===== config.mk =====
export PLATFORM = ihp-sg13g2
export DESIGN_NAME = button_debounce_flat
export DESIGN_NICKNAME = d
export VERILOG_FILES = /design/src/rtl/button_debounce_if.sv /design/src/rtl/button_debounce.sv /design/src/flat_wrapper.sv
export SDC_FILE = /design/constraint.sdc
export NUM_CORES = 1
export LEC_CHECK = 0
export CAP_MARGIN = 30
export CORE_ASPECT_RATIO = 1.75
export CORE_UTILIZATION = 45
export DETAILED_ROUTE_END_ITERATION = 16
export DONT_BUFFER_PORTS = 1
export GPL_ROUTABILITY_DRIVEN = 1
export PLACE_DENSITY = 0.58
export SYNTH_ARGS = -nofsm -noshare
export SYNTH_HDL_FRONTEND = slang
export SYNTH_SLANG_ARGS = --single-unit

===== constraint.sdc =====
create_clock -name clk_12mhz_i -period 2.9 [get_ports clk_12mhz_i]
set_input_delay 0.725 -clock clk_12mhz_i [delete_from_list [all_inputs] [get_ports clk_12mhz_i]]
set_output_delay 0.725 -clock clk_12mhz_i [all_outputs]
set_load 0.01 [all_outputs]

===== src/rtl/button_debounce_if.sv =====
// Button conditioning bus: raw levels in, debounced levels and edge pulses out.
interface button_debounce_if #(
  parameter int unsigned width_p = 3
);
  logic [width_p-1:0] button_async_unsafe_i;
  logic [width_p-1:0] button_o;
  logic [width_p-1:0] press_o;
  logic [width_p-1:0] release_o;

  modport master (
    output button_async_unsafe_i,
    input  button_o,
    input  press_o,
    input  release_o
  );

  modport slave (
    input  button_async_unsafe_i,
    output button_o,
    output press_o,
    output release_o
  );
endinterface


===== src/rtl/button_debounce.sv =====
// Per-bit synchronizer plus stability-counter debouncer with press/release pulses.
module button_debounce #(
  parameter int unsigned width_p         = 3,
  parameter int unsigned sync_stages_p   = 2,
  parameter int unsigned stable_cycles_p = 120000
) (
  input  logic               clk_12mhz_i,
  input  logic               reset_n_async_unsafe_i,
  button_debounce_if.slave   bus
);

  localparam int unsigned CNT_W =
    ($clog2(stable_cycles_p + 1) < 1) ? 1 : $clog2(stable_cycles_p + 1);
  localparam logic [CNT_W-1:0] CNT_LAST = CNT_W'(stable_cycles_p - 1);

  logic [width_p-1:0] r_sync [sync_stages_p];
  logic [CNT_W-1:0]   r_cnt  [width_p];
  logic [width_p-1:0] r_button;
  logic [width_p-1:0] r_press;
  logic [width_p-1:0] r_release;
  logic [width_p-1:0] w_sync;

  assign w_sync = r_sync[sync_stages_p-1];

  always_ff @(posedge clk_12mhz_i or negedge reset_n_async_unsafe_i) begin
    if (!reset_n_async_unsafe_i) begin
      for (int unsigned j = 0; j < sync_stages_p; j++) r_sync[j] <= '0;
      for (int unsigned i = 0; i < width_p; i++) r_cnt[i] <= '0;
      r_button  <= '0;
      r_press   <= '0;
      r_release <= '0;
    end else begin
      r_sync[0] <= bus.button_async_unsafe_i;
      for (int unsigned j = 1; j < sync_stages_p; j++) r_sync[j] <= r_sync[j-1];
      for (int unsigned i = 0; i < width_p; i++) begin
        if (w_sync[i] == r_button[i]) begin
          r_cnt[i]     <= '0;
          r_press[i]   <= 1'b0;
          r_release[i] <= 1'b0;
        end else if (r_cnt[i] == CNT_LAST) begin
          // Flip only after the full run of disagreeing cycles; any agreement above restarts it.
          r_button[i]  <= w_sync[i];
          r_cnt[i]     <= '0;
          r_press[i]   <= w_sync[i];
          r_release[i] <= ~w_sync[i];
        end else begin
          r_cnt[i]     <= r_cnt[i] + 1'b1;
          r_press[i]   <= 1'b0;
          r_release[i] <= 1'b0;
        end
      end
    end
  end

  assign bus.button_o  = r_button;
  assign bus.press_o   = r_press;
  assign bus.release_o = r_release;

endmodule


===== src/flat_wrapper.sv =====
// flat-port wrapper written by rule: the top's interface ports become plain ports
module button_debounce_flat 
#(
  parameter int unsigned width_p         = 3,
  parameter int unsigned sync_stages_p   = 2,
  parameter int unsigned stable_cycles_p = 120000
)
  (clk_12mhz_i, reset_n_async_unsafe_i, bus_button_async_unsafe_i, bus_button_o, bus_press_o, bus_release_o);
  button_debounce_if #(.width_p(width_p)) bus_i ();
  input  logic clk_12mhz_i;
  input  logic reset_n_async_unsafe_i;
  input wire logic [$bits(bus_i.button_async_unsafe_i)-1:0] bus_button_async_unsafe_i;
  output wire logic [$bits(bus_i.button_o)-1:0] bus_button_o;
  output wire logic [$bits(bus_i.press_o)-1:0] bus_press_o;
  output wire logic [$bits(bus_i.release_o)-1:0] bus_release_o;
  assign bus_i.button_async_unsafe_i = bus_button_async_unsafe_i;
  assign bus_button_o = bus_i.button_o;
  assign bus_press_o = bus_i.press_o;
  assign bus_release_o = bus_i.release_o;
  button_debounce #(.width_p(width_p), .sync_stages_p(sync_stages_p), .stable_cycles_p(stable_cycles_p)) u_core (.clk_12mhz_i(clk_12mhz_i), .reset_n_async_unsafe_i(reset_n_async_unsafe_i), .bus(bus_i));
endmodule

==> impl_metrics.yaml, run 1 <==
worst_hold_path:
  hold_path.class: "flop to flop"
setup_path:
  crit_chain: "nand4_1 > nor4_1 > a21o_1 > nor2_1"
  crit_path_end_kind: "flop"
  required_ps: 3070
  crit_slowest_cell: "nand4_1"
  critPathMaxFanout: 8
  cp-start-kind: "flop"
  cp_top_family: "simple AND/OR/NAND/NOR gates"
  worst_ep_arrival_time_ps: 1540
  critical_path_class: "flop to flop"
  max_stage_delay_ps: 380
  cp.buffers_inverters: 0
drt:
  antenna_left: 0
  dr_wl_metal3_um: 2780
  wl_um: 7650
  route.detailed.drc: 0
  drt-metal2-wl_um: 4800
  vias_per_cell: 6.21
  drtPass1Iterations: 4
  dr_wl_metal4_um: 81
  drt_iter0_drc: 88
  vias: 2082
  wl_per_cell_um: 22.8
yosys:
  ys_ff_latch: 66
  synth_top_cells_by_area: "dfrbpq_1, xnor2_1, nor2_1"
  synth_ff_type: "dfrbpq_1"
  syn_area_um2: 5670
  syn-mean-instance-area_um2: 18.6
  synth_cell_types: 26
  synth_cells: 305
  synth_top_area_cell: "dfrbpq_1"
  synth_top_area_frac: 0.571
  ys_seq_area_frac: 0.571
  syn_nets: 310
  yosysWarnings: 1
cts:
  path_clk_slew_ps: 30
  clock-sinks: 66
  cts_tree: "built"
  cts_root_buffer: "buf_8"
  cts_buffer_depth: 2
  insertion_delay_ps: 290
  cts_hold_buf: 0
  h-tree-depth: 4
  numCtsBuffers: 17
  postCtsSetupBuffers: 0
  post_cts_resize_count: 0
floorplanning:
  core_um2: 12100
  start_util: 0.467
  die_w_um: 120
  ios: 14
  die_h_um: 183
  die_area_um2: 22000
  tap_cells: 0
  rows: 38
sta:
  period_share: 0.473
  rsz0062_at_grt: "no"
  finalHoldViolations: 0
  slew_violations: 0
  period_minus_slack_ps: 1370
  finClkSkew_ps: 6.60
  max_freq_mhz: 729
  worst_pin_slew_ps: 392
  finalSetupTns_ps: 0
  fanout_violations: 1
  maxSlewHeadroom: 0.844
  setup_viol: 0
final_layout:
  syn_to_final_growth_pct: 14.0
  nets: 328
  diodes: 0
  drive_gt1_frac: 0.0597
job:
  maxCapViolations: 0
pwr:
  leakage_nw: 388
  ir_drop_mv: 4.04
  powerDensity_nw_per_um2: 377
  fin_total_pwr_mw: 2.44
placed_design:
  dpl.hpwl_um: 5210
  port_buffers: 0
  place_congestion: 0.442
grt:
  grt_pass1_vias: 2164
  track_usage: 0.0555
  grt_first_pass_wirelength_um: 13200
  grt-ovfl-total: 0
  antenna_found_initial: 0
  grt_max_degree: 67
status:
  status: "complete, but fails checks"
  violations: "fanout limit"
## through the flow
| stage | utilization | cells | instance area [µm²] | hold WS [ps] | worst slack [ps] |
|---|---|---|---|---|---|
| after floorplan | - | 305 | 5670 | 184 | 1820 |
| after global placement | 0.464 | 304 | 5630 | 184 | 1550 |
| after detailed placement | 0.464 | 304 | 5630 | 184 | 1530 |
| after CTS | 0.532 | 335 | 6460 | 192 | 1520 |
| after global routing | 0.532 | 335 | 6460 | 195 | 1400 |
| final | 0.532 | 335 | 6460 | 192 | 1530 |
## cell usage after synthesis, types with 3 or more instances
cell / n
and4_1: 4
nand2_1: 19
xor2_1: 12
dfrbpq_1: 66
and2_1: 4
nor2b_1: 7
nor4_1: 18
or3_1: 4
nand4_1: 17
nand3_1: 12
buf_4: 3
nor2_1: 50
buf_1: 4
a21oi_1: 3
inv_1: 14
nor3_1: 17
xnor2_1: 34
o21ai_1: 3
mux2_1: 5
## sequential cells by signal, summed over array words and instances (netlist names)
register / flops
u_core.r_cnt: 51
u_core.bus.button_o: 3
u_core.bus.press_o: 3
u_core.bus.release_o: 3
u_core.r_sync: 3
u_core.w_sync: 3
## final timing paths
path / slack [ps] / depth (start not counted) / to / start
min: 190 / 0 / u_core.w_sync[2] / u_core.r_sync[5]
min in group asynchronous: 540 / 0 / u_core.r_cnt[1] / reset_n_async_unsafe_i
min reg2reg: 190 / 0 / u_core.w_sync[2] / u_core.r_sync[5]
max: 1530 / 4 / u_core.r_cnt[48] / u_core.r_cnt[34]
max reg2reg: 1530 / 4 / u_core.r_cnt[48] / u_core.r_cnt[34]
max in group asynchronous: 2310 / 0 / u_core.r_cnt[37] / reset_n_async_unsafe_i
## cell usage in the layout, fill, tap and decap left out, drive strengths merged
master,n
or4,1
or3,4
mux2,5
xor2,12
nand3,12
nand4,17
buf,25
nor2b,7
nor3,17
nor4,20
nor2,50
nand2,19
inv,28
and2,4
and4,4
xnor2,34
or2,2
a21o,1
o21ai,3
dfrbpq,66
a21oi,3
nand2b,1
## layout make-up
cell class | count | area (µm²)
clock inverters | 14 | 76.2
multi-input cells | 216 | 2270
inverters | 14 | 76.2
clock buffers | 17 | 749
flip-flops and latches | 66 | 3230
repair buffers | 8 | 58.1
fillers | 667 | 5680
## layer usage
metal	GRT usage	up-vias	part of all wire
Metal3	0.0760	23	0.36
Metal4	0	0	0.011
Metal2	0.154	910	0.63
Metal5	0	-	0
Metal1	-	1149	-
## power by group
part	switching, mW	internal (mW)
Combinational	0.0102	0.00729
Sequential	0.00880	1.25
Clock	0.326	0.838
## kinds of logic after synthesis
family,count (synthesis),synth area share
AOI/OAI and AO/OA,7,0.0118
DFF,66,0.571
muxes,5,0.0160
buffers and inverters,23,0.0295
and+or+nand+nor,158,0.254
xor gates and xnor gates,46,0.118
Note: power is estimated with default switching activity, not from simulation.
==> inputs of run 2 (changes only) <==
--- a/config.mk
+++ b/config.mk
@@ -11,7 +11,7 @@
 export DETAILED_ROUTE_END_ITERATION = 16
 export DONT_BUFFER_PORTS = 1
 export GPL_ROUTABILITY_DRIVEN = 1
-export PLACE_DENSITY = 0.58
+export PLACE_DENSITY = 0.61
 export SYNTH_ARGS = -nofsm -noshare
 export SYNTH_HDL_FRONTEND = slang
 export SYNTH_SLANG_ARGS = --single-unit
==> constraint.sdc (replaced) <==
create_clock -name clk_12mhz_i -period 1.21 [get_ports clk_12mhz_i]
set_input_delay 0.3025 -clock clk_12mhz_i [delete_from_list [all_inputs] [get_ports clk_12mhz_i]]
set_output_delay 0.3025 -clock clk_12mhz_i [all_outputs]
set_load 0.01 [all_outputs]
==> run 2 against run 1 <==
  * Core utilization grew 1.6 points
  * Die area unchanged
  * Via count increased by 4.3%
  * Sequential share of layout area decreased by 1.5 points
  * Largest cell class unchanged
  * First-iteration DRC count increased by 75%
  * Worst setup slack lost 1500 ps
  * The run still ends with fanout limit unresolved
  * Critical path type unchanged
  * Critical endpoint is now u_core.r_cnt[49]
==> impl_metrics.yaml, run 2 (synthesis gave the netlist of run 1 again) <==
floorplanning:
  rows: 38
  die_h_um: 183
  core_um2: 12100
  ios: 14
  die_w_um: 120
  die_area_um2: 22000
  start_util: 0.467
  tap_cells: 0
drt:
  route.detailed.drc: 0
  wl_per_cell_um: 22.4
  wl_um: 7990
  vias: 2171
  dr_wl_metal4_um: 129
  drt-metal2-wl_um: 5000
  vias_per_cell: 6.08
  drtPass1Iterations: 4
  dr_wl_metal3_um: 2870
  drt_iter0_drc: 154
  antenna_left: 0
cts:
  cts_tree: "built"
  cts_root_buffer: "buf_8"
  path_clk_slew_ps: 30
  h-tree-depth: 4
  cts_buffer_depth: 2
  clock-sinks: 66
  numCtsBuffers: 17
  insertion_delay_ps: 290
setup_path:
  worst_ep_arrival_time_ps: 1300
  required_ps: 1370
  critPathMaxFanout: 4
  timing.rr.end: "u_core.r_cnt[49]"
  r2r_slack_ps: 70
  rr_startpoint: "u_core.r_cnt[36]"
  crit_chain: "nand4_1 > buf_2 > buf_1 > or4_1 > or3_1 > a21oi_1"
  max_stage_delay_ps: 260
  cp_top_family: "simple AND/OR/NAND/NOR gates"
  cp.buffers_inverters: 2
  cp-start-kind: "flop"
  rr_worst_depth: 6
  crit_slowest_cell: "or4_1"
  critical_path_class: "flop to flop"
  crit_path_end_kind: "flop"
sta:
  finalHoldViolations: 0
  maxSlewHeadroom: 0.883
  period_minus_slack_ps: 1140
  max_freq_mhz: 880
  setup_ws_ps: 73.3
  finalSetupTns_ps: 0
  finClkSkew_ps: 6.16
  worst_pin_slew_ps: 293
  fanout_violations: 1
  fin_hold_ws_ps: 39.0
  period_share: 0.939
  slew_violations: 0
  setup_viol: 0
placed_design:
  place_congestion: 0.448
  dp_slack_ps: 49.6
  port_buffers: 0
  place_area_um2: 5790
  dpl.hpwl_um: 5420
  dp_cells: 323
worst_hold_path:
  min_to: "u_core.r_sync[3]"
  whs_path_depth: 0
  hold_path.class: "primary input to flop"
  hp-start: "bus_button_async_unsafe_i[0]"
grt:
  grt_first_pass_wirelength_um: 13400
  grt_pass1_vias: 2197
  grt_max_degree: 67
  grt-ovfl-total: 0
  antenna_found_initial: 0
  track_usage: 0.0554
final_layout:
  largest_register_ffs: 51
  final_cell_mix: "dfrbpq_1, nor2_1, xnor2_1"
  nets: 350
  syn_to_final_growth_pct: 17.5
  drive_gt1_frac: 0.0784
  multiInputGateArea_um2: 2280
  top_register: "u_core.r_cnt"
  seq_area_um2: 3230
  finalNonFillerCells: 357
  utilization: 0.549
  nFillCells: 649
  post-route-cell-area_um2: 6660
  diodes: 0
  mostFrequentLayoutCell: "dfrbpq_1"
pwr:
  ir_drop_mv: 10.5
  powerDensity_nw_per_um2: 879
  fin_total_pwr_mw: 5.85
  leakage_nw: 381
status:
  violations: "fanout limit"
  status: "complete, but fails checks"
job:
  maxCapViolations: 0
run 2: cell type report:
type / count / share of cell area
flip-flops and latches: 66 / 0.486
multi-input cells: 216 / 0.343
clock buffers: 17 / 0.113
repair buffers: 30 / 0.0362
clock inverters: 14 / 0.0114
inverters: 14 / 0.0114
run 2: report_power, final:
part,total (mW),internal (mW),switching [mW]
Combinational,0.0597,0.0253,0.0343
Clock,2.79,2.01,0.785
Sequential,3.00,2.99,0.0146
run 2: how the worst max path moves through the flow:
stage / start / endpoint / slack [ps] / cells after the start
6_report: u_core.r_cnt[36] / u_core.r_cnt[49] / 70 / 6
5_1_grt: u_core.r_cnt[40] / u_core.r_cnt[48] / -20 / 5
4_1_cts: u_core.r_cnt[24] / u_core.r_cnt[31] / 30 / 5
3_5_place_dp: u_core.r_cnt[24] / u_core.r_cnt[31] / 50 / 5
3_3_place_gp: u_core.r_cnt[24] / u_core.r_cnt[31] / 80 / 5
2_1_floorplan: u_core.r_cnt[17] / u_core.r_cnt[33] / 130 / 5
run 2: repair_timing:
action / CTS / global route
gates resized for setup: 0 / 4
setup endpoints to repair: 0 / 17
setup buffers: 0 / 3
hold buffers: 0 / 0
run 2: per-layer routing:
metal	vias up	global-route usage	part of all wire
Metal5	-	0	0
Metal4	0	0	0.016
Metal3	25	0.0737	0.36
Metal2	956	0.157	0.62
Metal1	1190	-	-
==> inputs of run 3 (changes only) <==
--- a/config.mk
+++ b/config.mk
@@ -8,6 +8,7 @@
 export CAP_MARGIN = 30
 export CORE_ASPECT_RATIO = 1.75
 export CORE_UTILIZATION = 45
+export CTS_BUF_LIST = sg13g2_buf_2 sg13g2_buf_4 sg13g2_buf_8
 export DETAILED_ROUTE_END_ITERATION = 16
 export DONT_BUFFER_PORTS = 1
 export GPL_ROUTABILITY_DRIVEN = 1
==> run 3 against run 2 <==
  * The run still ends with fanout limit unresolved
  * Clock skew down 1.7 ps
  * Global-route usage about the same
  * Clock power down 40%
  * Critical endpoint is now u_core.r_cnt[50]
  * Core utilization down 2.9 points
  * Via count up 0.23%
  * Largest cell class unchanged
  * Flip-flop and latch count unchanged
  * Sequential power about the same
  * Routed wire length down 1.4%
  * Clock-buffer cell count unchanged
  * Non-clock buffer count unchanged
  * Design area down 5.2%
  * Hold slack better by 64 ps
==> impl_metrics.yaml, run 3 (synthesis gave the netlist of run 1 again) <==
floorplanning:
  die_area_um2: 22000
  ios: 14
  rows: 38
  core_um2: 12100
  start_util: 0.467
  die_w_um: 120
  tap_cells: 0
  die_h_um: 183
drt:
  vias_per_cell: 6.10
  wl_per_cell_um: 22.1
  antenna_left: 0
  wl_um: 7890
  drtPass1Iterations: 4
  drt_iter0_drc: 132
  route.detailed.drc: 0
  vias: 2176
grt:
  track_usage: 0.0552
  grt_max_degree: 67
  grt_first_pass_wirelength_um: 13300
  grt.busiest_layer: "Metal2"
  grt_util_metal4: 0
  use_metal2: 0.154
  metal3_usage: 0.0752
  antenna_found_initial: 0
  grt_pass1_vias: 2213
  grt-ovfl-total: 0
pwr:
  p_switching_uw: 675
  share_seq_of_total_power: 0.633
  leakage_nw: 390
  combinationalPowerShare: 0.012
  swShare: 0.142
  p_int_mw: 4.06
  ir_drop_mv: 7.05
  power_frac_clock: 0.355
  powerDensity_nw_per_um2: 751
final_layout:
  nets: 350
  final_cell_mix: "dfrbpq_1, nor2_1, xnor2_1"
  mostFrequentLayoutCell: "dfrbpq_1"
  top_register: "u_core.r_cnt"
  diodes: 0
  syn_to_final_growth_pct: 11.4
  drive_gt1_frac: 0.0812
  largest_register_ffs: 51
  post-route-cell-area_um2: 6310
placed_design:
  place_congestion: 0.448
  port_buffers: 0
  place_area_um2: 5790
  dp_slack_ps: 49.6
  dpl.hpwl_um: 5420
cts:
  path_clk_slew_ps: 30
  cts_tree: "built"
  cts_root_buffer: "buf_8"
  cts_buffer_depth: 2
  clock-sinks: 66
  numCtsBuffers: 17
  h-tree-depth: 4
  cts_hold_buf: 0
  insertion_delay_ps: 230
sta:
  slew_violations: 0
  worst_pin_slew_ps: 294
  setup_ws_ps: 78.4
  fanout_violations: 1
  maxSlewHeadroom: 0.883
  period_minus_slack_ps: 1130
  finalSetupTns_ps: 0
  fin_hold_ws_ps: 103
  finClkSkew_ps: 4.45
  max_freq_mhz: 884
  period_share: 0.935
  setup_viol: 0
  finalHoldViolations: 0
job:
  maxCapViolations: 0
setup_path:
  crit_path_end_kind: "flop"
  crit_slowest_cell: "or4_1"
  critical_path_class: "flop to flop"
  cp_top_family: "simple AND/OR/NAND/NOR gates"
  cp-start-kind: "flop"
  required_ps: 1310
  cp.buffers_inverters: 2
  critPathMaxFanout: 4
  worst_ep_arrival_time_ps: 1230
  crit_chain: "nand4_1 > buf_2 > buf_1 > or4_1 > or3_1 > a21oi_1"
  max_stage_delay_ps: 260
status:
  violations: "fanout limit"
  status: "complete, but fails checks"
worst_hold_path:
  hold_path.class: "primary input to flop"
-- run 3: layout make-up --
class	instances	area [µm²]
multi-input cells	216	2280
flip-flops and latches	66	3240
fillers	681	5820
inverters	14	76.2
clock buffers	17	401
repair buffers	30	241
clock inverters	14	76.2
-- run 3: worst paths after layout --
| path | from | endpoint | slack (ps) | depth (start not counted) |
|---|---|---|---|---|
| min in group asynchronous | reset_n_async_unsafe_i | u_core.r_sync[5] | 180 | 0 |
| worst max register to register | u_core.r_cnt[36] | u_core.r_cnt[50] | 80 | 6 |
| worst min register to register | u_core.r_sync[5] | u_core.w_sync[2] | 190 | 0 |
| worst min-delay path | bus_button_async_unsafe_i[2] | u_core.r_sync[5] | 100 | 0 |
| worst max-delay path | u_core.r_cnt[36] | u_core.r_cnt[50] | 80 | 6 |
| max in group asynchronous | reset_n_async_unsafe_i | u_core.bus.release_o[0] | 990 | 0 |
-- run 3: timing repair --
action,CTS,global route
setup endpoints to repair,0,19
resized for setup,0,5
setup buffers,0,3
-- run 3: worst register-to-register path: stages (launching register included) --
cell,delay [ps]
dfrbpq_1,210
nand4_1,120
buf_2,120
buf_1,80
or4_1,260
or3_1,160
a21oi_1,70
-- run 3: metal layers --
layer,part of all wire,routed length [µm]
Metal5,0,0
Metal4,0.0093,73
Metal3,0.37,2930
Metal2,0.62,4880
-- run 3: power groups by stage --
| stage | logic (mW) | clock network (mW) | registers [mW] |
|---|---|---|---|
| 2_1_floorplan | 0.0346 | 0 | 3.03 |
| 3_3_place_gp | 0.0597 | 0 | 3.02 |
| 3_5_place_dp | 0.0596 | 0 | 3.02 |
| 4_1_cts | 0.0603 | 1.71 | 3.00 |
| 5_1_grt | 0.0676 | 1.82 | 3.00 |
| 6_report | 0.0592 | 1.68 | 3.00 |
-- run 3: through the flow --
step | std cells | total power, mW | util
after floorplan | 305 | 3.06 | -
after global placement | 323 | 3.08 | 0.477
after detailed placement | 323 | 3.08 | 0.477
after CTS | 354 | 4.77 | 0.517
after global routing | 357 | 4.88 | 0.520
final | 357 | 4.74 | 0.520
